[config.mk]
export PLATFORM = asap7
export DESIGN_NAME = uart_rx_ctrl
export DESIGN_NICKNAME = d
export VERILOG_FILES = /design/src/rtl/uart_rx_ctrl.sv
export SDC_FILE = /design/constraint.sdc
export NUM_CORES = 1
export LEC_CHECK = 0
export BUFFER_PORTS_ARGS = -buffer_cell BUFx4_ASAP7_75t_R
export CAP_MARGIN = 20
export CORE_MARGIN = 0.5
export CORE_UTILIZATION = 45
export CORNER = BC
export DETAILED_ROUTE_END_ITERATION = 7
export SYNTH_ARGS = -nofsm -noshare
export SYNTH_HDL_FRONTEND = slang
export SYNTH_SLANG_ARGS = --single-unit
[constraint.sdc]
# times in ps, capacitances in fF
create_clock -name clk -period 430 [get_ports clk]
set_input_delay 43 -clock clk [delete_from_list [all_inputs] [get_ports clk]]
set_output_delay 43 -clock clk [all_outputs]
set_load 10 [all_outputs]
[src/rtl/uart_rx_ctrl.sv]
// UART receive sequencer: start-bit qualification, mid-bit sampling from a
// 16x tick, optional parity, stop check, and a small first-word fall-through FIFO.
module uart_rx_ctrl #(
   parameter int DATA_BITS  = 8,
   parameter int OVERSAMPLE = 16,
   parameter int FIFO_DEPTH = 4
) (
   input  logic                 clk,
   input  logic                 rst_n,
   input  logic                 baud_tick,
   input  logic                 rx,
   input  logic                 rx_enable,
   input  logic                 parity_en,
   input  logic                 parity_odd,
   input  logic                 rd_en,
   input  logic                 err_clr,
   output logic [DATA_BITS-1:0] rd_data,
   output logic                 rx_valid,
   output logic                 fifo_full,
   output logic                 busy,
   output logic                 frame_err,
   output logic                 parity_err,
   output logic                 overrun_err
);

   localparam int CW = $clog2(OVERSAMPLE);
   localparam int BW = $clog2(DATA_BITS + 1);
   localparam int PW = $clog2(FIFO_DEPTH);
   localparam logic [CW-1:0] CNT_HALF = CW'(OVERSAMPLE / 2 - 1);
   localparam logic [CW-1:0] CNT_FULL = CW'(OVERSAMPLE - 1);
   localparam logic [BW-1:0] LAST_BIT = BW'(DATA_BITS - 1);
   localparam logic [PW:0]   DEPTH_C  = (PW + 1)'(FIFO_DEPTH);

   typedef enum logic [2:0] {S_IDLE, S_START, S_DATA, S_PARITY, S_STOP} state_t;

   state_t               state_q, state_d;
   logic [CW-1:0]        cnt_q;
   logic [BW-1:0]        bit_idx_q;
   logic [DATA_BITS-1:0] shift_q;
   logic                 perr_q, par_en_q, par_odd_q;
   logic                 mid_start, mid_bit, stop_sample, good_stop, bad_stop;

   logic [DATA_BITS-1:0] mem [FIFO_DEPTH];
   logic [PW-1:0]        wr_ptr_q, rd_ptr_q;
   logic [PW:0]          count_q;
   logic                 push, pop, overrun_set;

   assign mid_start = baud_tick && (cnt_q == CNT_HALF);
   assign mid_bit   = baud_tick && (cnt_q == CNT_FULL);

   always_ff @(posedge clk or negedge rst_n) begin
      if (!rst_n) state_q <= S_IDLE;
      else        state_q <= state_d;
   end

   // Dropping rx_enable aborts any frame regardless of tick timing.
   always_comb begin
      state_d = state_q;
      if (!rx_enable) begin
         state_d = S_IDLE;
      end else begin
         case (state_q)
            S_IDLE:   if (baud_tick && !rx) state_d = S_START;
            S_START:  if (mid_start) state_d = rx ? S_IDLE : S_DATA;
            S_DATA:   if (mid_bit && bit_idx_q == LAST_BIT) state_d = par_en_q ? S_PARITY : S_STOP;
            S_PARITY: if (mid_bit) state_d = S_STOP;
            S_STOP:   if (mid_bit) state_d = S_IDLE;
            default:  state_d = S_IDLE;
         endcase
      end
   end

   always_comb begin
      busy        = (state_q != S_IDLE);
      stop_sample = (state_q == S_STOP) && mid_bit && rx_enable;
      good_stop   = stop_sample && rx;
      bad_stop    = stop_sample && !rx;
   end

   always_ff @(posedge clk or negedge rst_n) begin
      if (!rst_n) begin
         cnt_q     <= '0;
         bit_idx_q <= '0;
         shift_q   <= '0;
         perr_q    <= 1'b0;
         par_en_q  <= 1'b0;
         par_odd_q <= 1'b0;
      end else if (!rx_enable) begin
         cnt_q     <= '0;
         bit_idx_q <= '0;
      end else if (baud_tick) begin
         case (state_q)
            S_IDLE: begin
               if (!rx) begin
                  cnt_q     <= '0;
                  par_en_q  <= parity_en;
                  par_odd_q <= parity_odd;
                  perr_q    <= 1'b0;
               end
            end
            S_START: begin
               if (cnt_q == CNT_HALF) begin
                  cnt_q     <= '0;
                  bit_idx_q <= '0;
               end else begin
                  cnt_q <= cnt_q + 1'b1;
               end
            end
            S_DATA: begin
               if (cnt_q == CNT_FULL) begin
                  cnt_q     <= '0;
                  shift_q   <= {rx, shift_q[DATA_BITS-1:1]};
                  bit_idx_q <= bit_idx_q + 1'b1;
               end else begin
                  cnt_q <= cnt_q + 1'b1;
               end
            end
            S_PARITY: begin
               if (cnt_q == CNT_FULL) begin
                  cnt_q  <= '0;
                  perr_q <= rx ^ (^shift_q) ^ par_odd_q;
               end else begin
                  cnt_q <= cnt_q + 1'b1;
               end
            end
            S_STOP: begin
               if (cnt_q == CNT_FULL) cnt_q <= '0;
               else                   cnt_q <= cnt_q + 1'b1;
            end
            default: cnt_q <= '0;
         endcase
      end
   end

   // A pop in the stop-sample cycle frees the slot the new byte lands in.
   assign pop         = rd_en && (count_q != '0);
   assign push        = good_stop && ((count_q != DEPTH_C) || pop);
   assign overrun_set = good_stop && (count_q == DEPTH_C) && !pop;

   always_ff @(posedge clk) begin
      if (push) mem[wr_ptr_q] <= shift_q;
   end

   always_ff @(posedge clk or negedge rst_n) begin
      if (!rst_n) begin
         wr_ptr_q <= '0;
         rd_ptr_q <= '0;
         count_q  <= '0;
      end else begin
         if (push) wr_ptr_q <= wr_ptr_q + 1'b1;
         if (pop)  rd_ptr_q <= rd_ptr_q + 1'b1;
         if (push && !pop)      count_q <= count_q + 1'b1;
         else if (pop && !push) count_q <= count_q - 1'b1;
      end
   end

   always_ff @(posedge clk or negedge rst_n) begin
      if (!rst_n) begin
         frame_err   <= 1'b0;
         parity_err  <= 1'b0;
         overrun_err <= 1'b0;
      end else begin
         frame_err   <= bad_stop            | (frame_err   & ~err_clr);
         parity_err  <= (push && perr_q)    | (parity_err  & ~err_clr);
         overrun_err <= overrun_set         | (overrun_err & ~err_clr);
      end
   end

   assign rx_valid  = (count_q != '0);
   assign fifo_full = (count_q == DEPTH_C);
   assign rd_data   = rx_valid ? mem[rd_ptr_q] : '0;

endmodule

* Word level (Yosys, flattened, before mapping)
Memory sizes are Yosys's and may differ from the RTL's.
Cells that the tools add are included.
Widths: inputs -> output; s select.
** Word-level totals
- Logic and storage cells :: 111
- Input bits :: 9
- Memories :: 1
- Bits in writable memories :: 32
- Output and inout port bits :: 14
- Bits in registers :: 32
** Memory list
- mem :: words 4, width 8, rd ports 1, clocked after Yosys merged registers in 0, wr ports 1, RTL line 43 : logic [DATA_BITS-1:0] mem [FIFO_DEPTH];
** Cells by class
- Reductions and logical operators :: 32
- Muxes and demuxes :: 28
- $add $sub $neg :: 6
- Eq/ne operators :: 21
- Bitwise logic cells :: 10
** Operators with widths (count)
- $mux 4 :: 9
- $mux 3 :: 9
- $ne 3x3->1 const B :: 9
- $logic_and 1x1->1 :: 15
- $pmux 3 s5 :: 1
- $pmux 4 s3 :: 1
- $reduce_and 4->1 :: 3
- $reduce_and 5->1 :: 2
- $add 4x1->4 const B :: 2
- $eq 4x3->1 const B :: 2
- $mux 8 :: 1
- $pmux 4 s2 :: 1
- $reduce_xor 8->1 :: 1
- $eq 3x2->1 const B :: 2
- $eq 3x3->1 const B :: 2
- $ne 2x2->1 const B :: 3
- $reduce_bool 3->1 :: 2
- $add 2x1->2 const B :: 2
- $eq 4x4->1 const B :: 1
- $mux 1 :: 4
- $reduce_bool 2->1 :: 2
- $add 3x1->3 const B :: 1
- $and 1x1->1 :: 3
- $eq 3x1->1 const B :: 1
- other kinds (12) :: 18

* Depth between registers and ports, before layout
Gate-level depths: netlist of run 1.
- Depth in word-level cells :: 10
- Gate-level depth with buffers :: 8
- Mapped depth without buffers :: 5

* Worst setup path after synthesis of run 1
No wires, ideal clock.
- Path type :: reg-to-reg
- Start :: register cnt_q[0]
- End :: memory mem[2][0]
- Path buffers :: 1
- Library setup time :: 15.1 ps
- Clock period less this slack :: 228.6 ps
- Stages on the path, launching flop included :: 7
- Data arrival time :: 213.4 ps
- Data required time :: 414.9 ps
- Slack :: 201.4 ps
- Cells stage by stage :: DFFASRHQNx1 -> OR4x2 -> OR5x1 -> BUFx3 -> OR4x2 -> AND2x2 -> AOI21x1
** Between the ends
- Cells in the longest elaborated chain, start to end :: 8
** RTL lines
- start: declaration :: RTL line 37 : logic [CW-1:0] cnt_q;
- start signal: assignment :: RTL line 106 : cnt_q <= cnt_q + 1'b1;
- start signal: assignment :: RTL line 115 : cnt_q <= cnt_q + 1'b1;
- start signal: assignment :: RTL line 123 : cnt_q <= cnt_q + 1'b1;
- $eq 4x4->1 :: RTL line 49 : assign mid_bit = baud_tick && (cnt_q == CNT_FULL);
- $logic_and 1x1->1 :: RTL line 49
- $logic_and 1x1->1 (2 in series) :: RTL line 75 : stop_sample = (state_q == S_STOP) && mid_bit && rx_enable;
- $logic_and 1x1->1 :: RTL line 76 : good_stop = stop_sample && rx;
- $logic_and 1x1->1 :: RTL line 137 : assign push = good_stop && ((count_q != DEPTH_C) || pop);
- $mux 1 :: RTL line 141 : if (push) mem[wr_ptr_q] <= shift_q;
- $mux 1 (implied by the code) :: RTL line 141
- end: declaration :: RTL line 43
Every way passes these cells.

* Final worst setup path of run 1
- Start :: register rd_ptr_q[1]
- End :: output port rd_data[5]
** Between the ends
- Cells in the longest elaborated chain, start to end :: 2
** RTL lines
- start: declaration :: RTL line 44 : logic [PW-1:0] wr_ptr_q, rd_ptr_q;
- start signal: assignment :: RTL line 151 : if (pop) rd_ptr_q <= rd_ptr_q + 1'b1;
- $mem_v2 4x8
- $mux 8 :: RTL line 171 : assign rd_data = rx_valid ? mem[rd_ptr_q] : '0;
- end: declaration :: RTL line 17 : output logic [DATA_BITS-1:0] rd_data,
Every way passes these cells.

==> results of run 1 <==
==> metal layers <==
layer | wire, um | GRT usage, % | up-vias
M3 | 439 | 16.1 | 128
M1 | - | - | 1339
M6 | 0 | 0 | 0
M4 | 48 | 2.15 | 25
M2 | 403 | 21.6 | 1930
M7 | 0 | 0 | -
M5 | 16 | 2.25 | 0
==> through the flow <==
stage               utilization (%)  hold WS [ps]  area (um2)  worst slack [ps]
floorplan                         -          26.1        52.9               201
global placement               49.8          38.3        55.8               172
detailed placement             49.8          38.4        55.8               171
CTS                            52.0          5.63        58.3               119
global route                   52.0          4.47        58.3               108
finish                         52.0          5.58        58.3               116
==> cell families after synthesis <==
| logic type | after synthesis | share of synthesized area [%] |
|---|---|---|
| AOI/OAI and AO/OA | 100 | 22.0 |
| xor gates and xnor gates | 17 | 5.29 |
| buffers and inverters | 64 | 6.73 |
| DFF | 64 | 41.6 |
| other | 1 | 0.0849 |
| and+or+nand+nor | 133 | 24.2 |
==> Yosys cell counts <==
library cell	count
INVx1	42
AND4x1	7
AO32x1	4
XNOR2x2	17
AND3x1	11
OR3x1	11
AND2x2	47
AO221x1	1
DFFHQNx1	32
OR2x2	1
AND5x1	3
TIEHIx1	1
NAND2x1	27
OAI22x1	1
DFFASRHQNx1	32
NAND3x1	1
AO22x1	1
NOR2x2	2
AO21x1	14
NOR2x1	8
BUFx2	20
BUFx3	2
OA21x2	14
OAI21x1	4
AOI21x1	41
OR4x2	3
AO31x2	2
OA211x2	18
NOR3x1	2
OR4x1	4
OR5x1	6
==> layout make-up <==
| cell class | count | area [um2] | share of cell area (%) |
|---|---|---|---|
| inverters | 42 | 1.84 | 3.15 |
| multi-input cells | 250 | 26.6 | 45.6 |
| flip-flops and latches | 64 | 21.5 | 36.8 |
| tie cells | 32 | 1.40 | 2.40 |
| well taps | 78 | 2.27 | 3.90 |
| repair buffers | 22 | 2.25 | 3.85 |
| clock buffers | 14 | 2.33 | 4.00 |
| clock inverters | 2 | 0.146 | 0.250 |
==> how the worst min path moves through the flow <==
stage               startpoint      endpoint  slack [ps]  depth (start not counted)
floorplan                rst_n  bit_idx_q[0]          26                          0
global placement    parity_err    parity_err          38                          1
detailed placement  parity_err    parity_err          38                          1
CTS                    err_clr     frame_err           6                          2
global route             rst_n      cnt_q[1]           4                          1
finish                   rst_n      cnt_q[1]           6                          1
==> state kept, by name, summed over array words and instances, names as in the netlist <==
name,count
state_q,3
rd_ptr_q,2
count_q,3
wr_ptr_q,2
par_odd_q,1
shift_q,8
overrun_err,1
par_en_q,1
bit_idx_q,4
cnt_q,4
frame_err,1
perr_q,1
parity_err,1
mem,32
==> report_power, final <==
group	switching, uW	internal (uW)	leakage [uW]
sequential	49.2	221	0.00758
clock	85.3	148	0.00220
combinational	175	159	0.0247
total	310	528	0.0345
==> worst max-delay path: cells and delay by family, from the launching register on <==
family | cells | cell delay, ps
AOI/OAI and AO/OA | 2 | 71
buffers and inverters | 1 | 25
DFF | 1 | 118
==> out/summary.md, run 1 <==
* **outcome** finished clean
* **register clock-pin slew on the reported worst setup and hold paths** 17 ps
* **worst setup path startpoint** rd_ptr_q[1]
* **final WL** 907 um
* **Max Slew Vio Count** 0
* **leading cell types by total area after synthesis** DFFASRHQNx1 (24%), DFFHQNx1 (18%), AOI21x1 (9.3%)
* **endpoint of the worst register-to-register path** mem[2][1]
* **worst-path cell with the longest stage delay** DFFASRHQNx1
* **fmax** 3.18 GHz
* **sequential cell area fraction in the yosys report** 41.6%
* **post-synthesis cell type count** 31
* **commonest cells after routing, fill and taps aside** AND2x2 (47), INVx1 (42), AOI21x1 (41)
* **cts bufs inserted** 9
* **final period utilization** 73.1%
* **Rows** 39
* **clock tree buffer depth** 2
* **mapped cell area** 51.5 um2
* **maximum capacitance violations** 0
* **Starting Density** 46.0%
* **Root Driver** BUFx4
* **Mapped Cells** 379
* **Leakage** 0.0345 uW
* **total of flip-flops plus latches after synthesis** 64
* **ratio of cells with drive above 1 in the final layout** 33.3%
* **worst vdd rail ir drop** 11.4 mV
* **die width** 11.7 um
* **TritonRoute pass-1 iters** 3
* **critical path endpoint category** output pin
* **Avg Inst Size Synth** 0.136 um2
* **filler cell count in the final layout** 617
* **detail-routed net length per standard cell** 1.80 um
* **Post-CTS Setup Inserts** 0
* **setup violators final** 0
* **last weighted congestion value of the routability-driven placer** 0.567
* **via-per-instance ratio** 6.79
* **antenna cell count** 0
* **maximum number of pins on one net before global-route repair** 34
* **number of nets with antenna violations after routing** 0
* **unrepaired setup endpoints after global routing** false
* **number of buffer cells added on primary ports** 22
* **Hold Crit Class** in2async
* **critical path's largest stage delay** 118 ps
* **vertical extent of the die** 11.7 um
* **number of clock sinks seen by CTS** 64
* **GRT Overall Usage** 8.53%
* **CTS H-Tree Depth** 3
* **pin slew with the least headroom to its limit** 205 ps
* **Arrival @ worst endpoint** 271 ps
* **post-synthesis to final-layout area growth** 13.0%
* **sort of element at the start of the critical path** register
* **clock insertion delay at the later pin of the skew report** 46 ps
* **Register-to-Register Setup Slack** 179 ps
* **maximum fanout count along the critical path** 33
* **reg2reg path depth** 5
* **worst setup path class** reg2out
* **Inst Count DP** 488
* **data required time of the worst path** 387 ps
* **Max-slew headroom** 35.9%
* **placed wire-length estimate after detailed placement** 640 um
* **leftover overflow at the end of global routing** 0
* **core region area** 112 um2
* **Ys Warns** 1
* **number of hold buffers added after cts** 0
* **total power divided by cell area** 14400 mW/mm2
* **Final min period** 314 ps
* **last element of the critical path** rd_data[5]
* **remaining routing DRC violations** 0
* **I/O pin cnt** 23
* **Fin. Hold Viols** 0
* **clock tree from TritonCTS** done
* **global-route wire length before repair** 1480 um
* **Post-Route Setup TNS** 0 ps
* **beginning of the worst register-to-register path** cnt_q[0]
* **number of nets in the layout** 430
* **via count** 3422
* **via count of the first global-routing pass** 3122
* **Post-Layout Cell Count** 504
* **total power consumption of the routed design** 838 uW
* **commonest non-fill, non-tap cell in the layout** AND2x2
* **Starting DRT DRC Count** 42
* **area of the die** 137 um2
* **area share of the leading cell type in the synthesized netlist** 23.5%
* **clk_skew** 3.07 ps
* **most area-hungry cell type in the Yosys netlist** DFFASRHQNx1
* **post-CTS resize count** 0
* **critical path, cell by cell** OA211x2 > OA21x2 > BUFx4
Note: power is estimated with default switching activity, not from simulation.
==> inputs of run 2 (changes only) <==
--- a/config.mk
+++ b/config.mk
@@ -5,6 +5,7 @@
 export SDC_FILE = /design/constraint.sdc
 export NUM_CORES = 1
 export LEC_CHECK = 0
+export ABC_AREA = 1
 export BUFFER_PORTS_ARGS = -buffer_cell BUFx4_ASAP7_75t_R
 export CAP_MARGIN = 20
 export CORE_MARGIN = 0.5
==> constraint.sdc (replaced) <==
# times in ps, capacitances in fF
create_clock -name clk -period 295 [get_ports clk]
set_input_delay 29.5 -clock clk [delete_from_list [all_inputs] [get_ports clk]]
set_output_delay 29.5 -clock clk [all_outputs]
set_load 10 [all_outputs]
==> run 2 against run 1 <==
Largest cell class unchanged. Combinational power up 87%. Clock power up 40%. Highest routed layer unchanged. Sequential share of layout area up 0.50 points. Core utilization up 1.5 points. Critical path depth up 3. Cell count up 2.4%. Non-clock buffer count up 6.
==> out/summary.md, run 2 <==
* **ratio of cells with drive above 1 in the final layout** 20.9%, -12 points
* **area share of the leading cell type in the synthesized netlist** 24.2%, +0.70 points
* **largest registers** mem: 32 flops, shift_q: 8 flops
* **Avg Inst Size Synth** 0.133 um2, -2.4%
* **post-synthesis cell type count** 33, +6.5%
* **antenna cell count** 0, unchanged
* **critical path endpoint category** output pin
* **TritonRoute pass-1 iters** 2, -1
* **fmax** 3.64 GHz
* **core region area** 107 um2, -4.0%
* **Synth async-reset ratio** 50.0%, unchanged
* **Compound-Gate Fraction of Synth Area** 23.6%, +1.6 points
* **number of clock sinks seen by CTS** 64, unchanged
* **mapped cell area** 50.1 um2, -2.9%
* **final WL** 823 um, -9.3%
* **Post-Layout Cell Count** 516, +2.4%
* **Starting Density** 46.6%, +0.56 points
* **most flop-heavy register** mem
* **area of the die** 133 um2, -2.6%
* **Max-slew headroom** 71.1%, +35 points
* **cell with the most instances after synthesis** AO21x1
* **Hold Worst Slack** 8.29 ps, +2.71 ps
* **cts bufs inserted** 9, unchanged
* **placed wire-length estimate after detailed placement** 615 um, -4.0%
* **remaining routing DRC violations** 0, unchanged
* **number of buffer cells added on primary ports** 22, unchanged
* **worst vdd rail ir drop** 8.86 mV, -22%
* **leftover overflow at the end of global routing** 0, unchanged
* **commonest cells after routing, fill and taps aside** AO21x1 (67), INVx1 (56), NOR2x1 (45)
* **Ys Warns** 1, unchanged
* **Mapped Cells** 377, -0.53%
* **total of flip-flops plus latches after synthesis** 64, unchanged
* **Fin. Hold Viols** 0, unchanged
* **Main synth FF type** DFFHQNx1
* **GRT Overall Usage** 8.21%, -0.32 points
* **total power consumption of the routed design** 1310 uW, +56%
* **commonest non-fill, non-tap cell in the layout** AO21x1
* **xor/xnor cell area share of the yosys netlist** 4.81%, -0.48 points
* **vertical extent of the die** 11.5 um, -1.3%
* **number of nets with antenna violations after routing** 0, unchanged
* **maximum fanout count along the critical path** 17, -48%
* **largest family of logic cells by synthesized area** compound AO/OA/AOI/OAI gates
* **Max Slew Vio Count** 0, unchanged
* **unrepaired setup endpoints after global routing** false
* **sequential cell area fraction in the yosys report** 42.9%, +1.2 points
* **Placement Cell Area** 54.7 um2, -1.9%
* **clock tree buffer depth** 2, unchanged
* **Leakage** 0.0311 uW, -9.7%
* **number of nets in the layout** 444, +3.3%
* **last weighted congestion value of the routability-driven placer** 0.503, -11%
* **beginning of the worst register-to-register path** state_q[1]
* **setup violators final** 0, unchanged
* **I/O pin cnt** 23, unchanged
* **maximum capacitance violations** 0, unchanged
* **number of flip-flops under the largest register name** 32, unchanged
* **finished layout cell area** 57.5 um2, -1.4%
* **clock tree from TritonCTS** done
* **total power divided by cell area** 22800 mW/mm2, +58%
* **post-CTS resize count** 0, unchanged
* **Final min period** 275 ps
* **via-per-instance ratio** 6.10, -10%
* **worst setup path startpoint** rd_ptr_q[1]
* **Root Driver** BUFx2
* **pin slew with the least headroom to its limit** 92.4 ps, -113 ps
* **post-synthesis to final-layout area growth** 14.8%
* **Post-synth top cells** AO21x1 (67), INVx1 (56), NOR2x1 (45)
* **area share of fa/ha/maj cells after synthesis** 0%, unchanged
* **global-route wire length before repair** 1400 um, -5.3%
* **maximum number of pins on one net before global-route repair** 33, -2.9%
* **die width** 11.5 um, -1.3%
* **CTS H-Tree Depth** 3, unchanged
* **Inst Count DP** 495, +1.4%
* **final period utilization** 93.1%
* **Hold Crit Class** in2reg
* **detail-routed net length per standard cell** 1.59 um, -11%
* **clock insertion delay at the later pin of the skew report** 46 ps, about the same
* **clk_skew** 3.32 ps, +0.247 ps
* **via count** 3149, -8.0%
* **register clock-pin slew on the reported worst setup and hold paths** 24 ps, +7 ps
* **Post-Route Setup TNS** 0 ps, unchanged
* **Starting DRT DRC Count** 96, +130%
* **leading cell types by total area after synthesis** DFFASRHQNx1 (24%), DFFHQNx1 (19%), AO21x1 (12%)
* **Worst Min Path Start** rd_en
* **most area-hungry cell type in the Yosys netlist** DFFASRHQNx1
* **outcome** finished clean
* **via count of the first global-routing pass** 3083, -1.2%
* **Simple-Gate Fraction of Synth Area** 20.8%, -3.4 points
* **Arrival @ worst endpoint** 245 ps, -26 ps
* **sort of element at the start of the critical path** register
* **Rows** 38, -2.6%
* **worst setup path class** reg2out
* **data required time of the worst path** 266 ps, -121 ps
run 2: final timing paths:
| check | cells after the start | endpoint | slack (ps) |
|---|---|---|---|
| max | 6 | rd_data[3] | 20 |
| min | 3 | overrun_err | 8 |
| max reg2reg | 9 | mem[2][6] | 56 |
| min reg2reg | 1 | mem[2][7] | 37 |
| max in group asynchronous | 3 | shift_q[5] | 261 |
| min in group asynchronous | 3 | count_q[2] | 12 |
run 2: report_power, final:
part	switching (uW)	internal, uW	total [uW]
Sequential	38.9	320	359
Clock	126	201	327
Combinational	365	258	623
Total	530	779	1310
run 2: cell type report:
type                    instances  area, um2
fillers                       622       50.0
multi-input cells             240       24.6
flip-flops and latches         64       21.5
inverters                      60       2.71
repair buffers                 28       2.70
clock buffers                  15       2.29
well taps                      76       2.22
tie cells                      32       1.40
clock inverters                 1     0.0729
run 2: critical path, stage by stage (launching register included):
cell	delay, ps
DFFASRHQNx1	42
BUFx3	25
INVx1	43
AO21x1	28
AO21x1	19
AOI21x1	9
BUFx4	28
run 2: per-stage QoR:
step | setup slack (ps) | util [%]
6_report | 20.4 | 53.5
2_1_floorplan | 63.9 | -
3_5_place_dp | 62.0 | 50.9
4_1_cts | 18.7 | 53.3
3_3_place_gp | 65.9 | 50.9
5_1_grt | 9.33 | 53.5
run 2: repair_timing:
action	CTS	global route
hold buffers	3	2
setup buffers	0	0
hold endpoints to repair	34	9
run 2: cells by family after synthesis:
| kind of cell | count (synthesis) |
|---|---|
| other | 1 |
| xor gates and xnor gates | 15 |
| DFF | 64 |
| buffers and inverters | 72 |
| and+or+nand+nor | 106 |
| AOI/OAI and AO/OA | 119 |
run 2: per-layer routing:
layer / global-route usage, % / wire [um] / up-vias
M6: 0 / 0 / 0
M3: 16.3 / 420 / 89
M7: 0 / 0 / -
M1: - / - / 1296
M2: 18.7 / 341 / 1734
M4: 2.71 / 41 / 30
M5: 2.52 / 20 / 0
==> inputs of run 3 (changes only) <==
--- a/config.mk
+++ b/config.mk
@@ -9,9 +9,10 @@
 export BUFFER_PORTS_ARGS = -buffer_cell BUFx4_ASAP7_75t_R
 export CAP_MARGIN = 20
 export CORE_MARGIN = 0.5
-export CORE_UTILIZATION = 45
+export CORE_UTILIZATION = 59
 export CORNER = BC
 export DETAILED_ROUTE_END_ITERATION = 7
+export PLACE_DENSITY = 0.8
 export SYNTH_ARGS = -nofsm -noshare
 export SYNTH_HDL_FRONTEND = slang
 export SYNTH_SLANG_ARGS = --single-unit
==> run 3 against run 2 <==
Worst setup slack gained 2.6 ps. Largest power group unchanged. Critical path depth unchanged. Cell count decreased by 1.9%. Fmax up 0.97%. Critical endpoint is now rd_data[1]. Final area down 1.4%. Die area decreased by 22%. Power decreased by 4.8%. Core utilization grew 16 points. Combinational power rose by 2%.
==> out/summary.md, run 3 (synthesis results as in run 2) <==
* **Starting DRT DRC Count** 17, -82%
* **unrepaired setup endpoints after global routing** false
* **M2 routed wirelength after detailed routing** 305 um, -11%
* **maximum capacitance violations** 0, unchanged
* **critical path, cell by cell** BUFx3 > INVx1 > AO21x1 > AO21x1 > AOI21x1 > BUFx4
* **worst-case hold path end point** frame_err
* **Max Slew Vio Count** 0, unchanged
* **Register-to-Register Setup Slack** 56 ps, about the same
* **endpoint of the worst register-to-register path** mem[2][5]
* **Rows** 33, -13%
* **Hold Path Depth** 3, unchanged
* **final period utilization** 92.2%, -0.90 points
* **clk_skew** 3.38 ps, +0.0627 ps
* **number of nets with antenna violations after routing** 0, unchanged
* **register clock-pin slew on the reported worst setup and hold paths** 24 ps, about the same
* **pin slew with the least headroom to its limit** 89.5 ps, -2.83 ps
* **number of buffer cells added on primary ports** 22, unchanged
* **outcome** finished clean
* **critical path endpoint category** output pin
* **relative contribution of sequential cells to total power** 28.0%, +0.6 points
* **final WL** 792 um, -3.8%
* **filler cell count in the final layout** 449, -28%
* **Post-Route Setup TNS** 0 ps, unchanged
* **Max-slew headroom** 72.0%, +0.89 points
* **sort of element at the start of the critical path** register
* **Final min period** 272 ps, -2.65 ps
* **Worst Min Path Start** err_clr
* **Fin. Hold Viols** 0, unchanged
* **Leakage** 0.0306 uW, -1.7%
* **Post-CTS Setup Inserts** 0, unchanged
* **clock tree from TritonCTS** done
* **maximum fanout count along the critical path** 17, unchanged
* **most frequent CP cell** AO21x1
* **setup violators final** 0, unchanged
* **leftover overflow at the end of global routing** 0, unchanged
* **commonest cells after routing, fill and taps aside** AO21x1 (67), INVx1 (56), NOR2x1 (45)
* **most flop-heavy register** mem
* **worst setup path class** reg2out
* **ratio of cells with drive above 1 in the final layout** 20.9%, unchanged
* **CTS H-Tree Depth** 3, unchanged
* **Starting Density** 61.6%, +15 points
* **area of the die** 104 um2, -22%
* **remaining routing DRC violations** 0, unchanged
* **number of flip-flops under the largest register name** 32, unchanged
* **number of clock sinks seen by CTS** 64, unchanged
* **GRT Overall Usage** 10.2%, +2.0 points
* **Hold Crit Class** in2reg
* **total power divided by cell area** 22000 mW/mm2, -3.5%
* **portion of total power attributed to combinational logic** 50.8%, +3.2 points
* **data required time of the worst path** 266 ps, about the same
* **Placement Cell Area** 54.5 um2, -0.37%
* **final core area utilization** 69.7%, +16 points
* **reg2reg path depth** 9, unchanged
* **beginning of the worst register-to-register path** state_q[1]
* **number of hold buffers added after cts** 3, unchanged
* **largest registers** mem: 32 flops, shift_q: 8 flops
* **clock tree buffer depth** 2, unchanged
* **worst vdd rail ir drop** 8.18 mV, -7.7%
* **Arrival @ worst endpoint** 243 ps, -3 ps
* **last weighted congestion value of the routability-driven placer** 0.514, +2.2%
* **via count of the first global-routing pass** 3072, -0.36%
* **cell internal power dissipation** 720 uW, -7.5%
* **post-synthesis to final-layout area growth** 13.3%
* **switching part of the total power** 42.2%, +1.7 points
* **number of nets in the layout** 444, unchanged
* **placed wire-length estimate after detailed placement** 605 um, -1.6%
* **antenna cell count** 0, unchanged
* **WL M3** 416 um, -0.95%
* **global-route wire length before repair** 1340 um, -4.8%
* **core region area** 81.3 um2, -24%
* **cts bufs inserted** 9, unchanged
* **clock power share** 21.2%, -3.8 points
* **via-per-instance ratio** 6.33, +3.8%
* **maximum number of pins on one net before global-route repair** 33, unchanged
* **die width** 10.2 um, -12%
* **TritonRoute pass-1 iters** 3, +1
* **Detail Route M4 WL** 55 um, +34%
* **worst-path cell with the longest stage delay** INVx1
* **clock insertion delay at the later pin of the skew report** 45 ps, about the same
* **highest metal layer with signal wires** M5
* **commonest non-fill, non-tap cell in the layout** AO21x1
* **I/O pin cnt** 23, unchanged
* **Root Driver** BUFx2
* **finished layout cell area** 56.7 um2, -1.4%
* **detail-routed net length per standard cell** 1.57 um, -1.9%
* **fmax** 3.68 GHz, +0.97%
* **via count** 3205, +1.8%
* **NetSw** 526 uW, -0.74%
* **vertical extent of the die** 10.2 um, -12%
* **post-CTS resize count** 0, unchanged
* **critical path's largest stage delay** 43 ps, about the same
## run 3: cell types whose count changed in the layout (fill, tap and decap cells not counted)
cell / change
BUFx4f: -1
INVx3: +2
BUFx8: -1
BUFx24: -1
BUFx3: +1
## run 3: routing by layer
metal	GRT usage [%]	vias to the layer above
M6	0	0
M2	23.4	1756
M1	-	1296
M3	21.3	131
M4	2.17	22
M5	2.95	0
M7	0	-
## run 3: power groups by stage
stage          sequential [uW]  combinational [uW]  clock (uW)
2_1_floorplan              358                 523           0
3_3_place_gp               359                 629           0
3_5_place_dp               360                 632           0
4_1_cts                    349                 635         265
5_1_grt                    351                 655         276
6_report                   349                 633         264
## run 3: layout make-up
| cell class | instances | area, um2 | share of cell area, % |
|---|---|---|---|
| multi-input cells | 240 | 24.6 | 43.4 |
| clock buffers | 13 | 1.63 | 2.88 |
| flip-flops and latches | 64 | 21.5 | 37.9 |
| clock inverters | 3 | 0.219 | 0.386 |
| inverters | 60 | 2.71 | 4.78 |
| well taps | 66 | 1.92 | 3.40 |
| tie cells | 32 | 1.40 | 2.47 |
| repair buffers | 28 | 2.71 | 4.78 |
## run 3: how the worst max path moves through the flow
stage                            from         end  slack [ps]  cells after the start
after floorplan            count_q[0]  rd_data[0]          64                      4
after global placement     state_q[1]   mem[2][5]          68                      9
after detailed placement   state_q[1]   mem[2][0]          63                      9
after CTS                 rd_ptr_q[1]  rd_data[1]          23                      6
after global routing      rd_ptr_q[1]  rd_data[0]          13                      6
final                     rd_ptr_q[1]  rd_data[1]          23                      6
## run 3: worst max-delay path, delay by kind of cell, from the launching register on
| kind | cells | cell delay [ps] |
|---|---|---|
| buffers and inverters | 3 | 96 |
| AO/OA/AOI/OAI | 3 | 56 |
| flip-flops | 1 | 42 |
## run 3: metrics by stage
step / hold WS [ps] / setup WS, ps / power [uW] / cells
final: 6.51 / 23.0 / 1250 / 506
after global placement: 36.0 / 67.6 / 988 / 486
after CTS: 2.18 / 22.9 / 1250 / 505
after detailed placement: 36.3 / 63.3 / 992 / 486
after floorplan: 12.6 / 63.9 / 881 / 408
after global routing: 4.52 / 12.6 / 1280 / 506
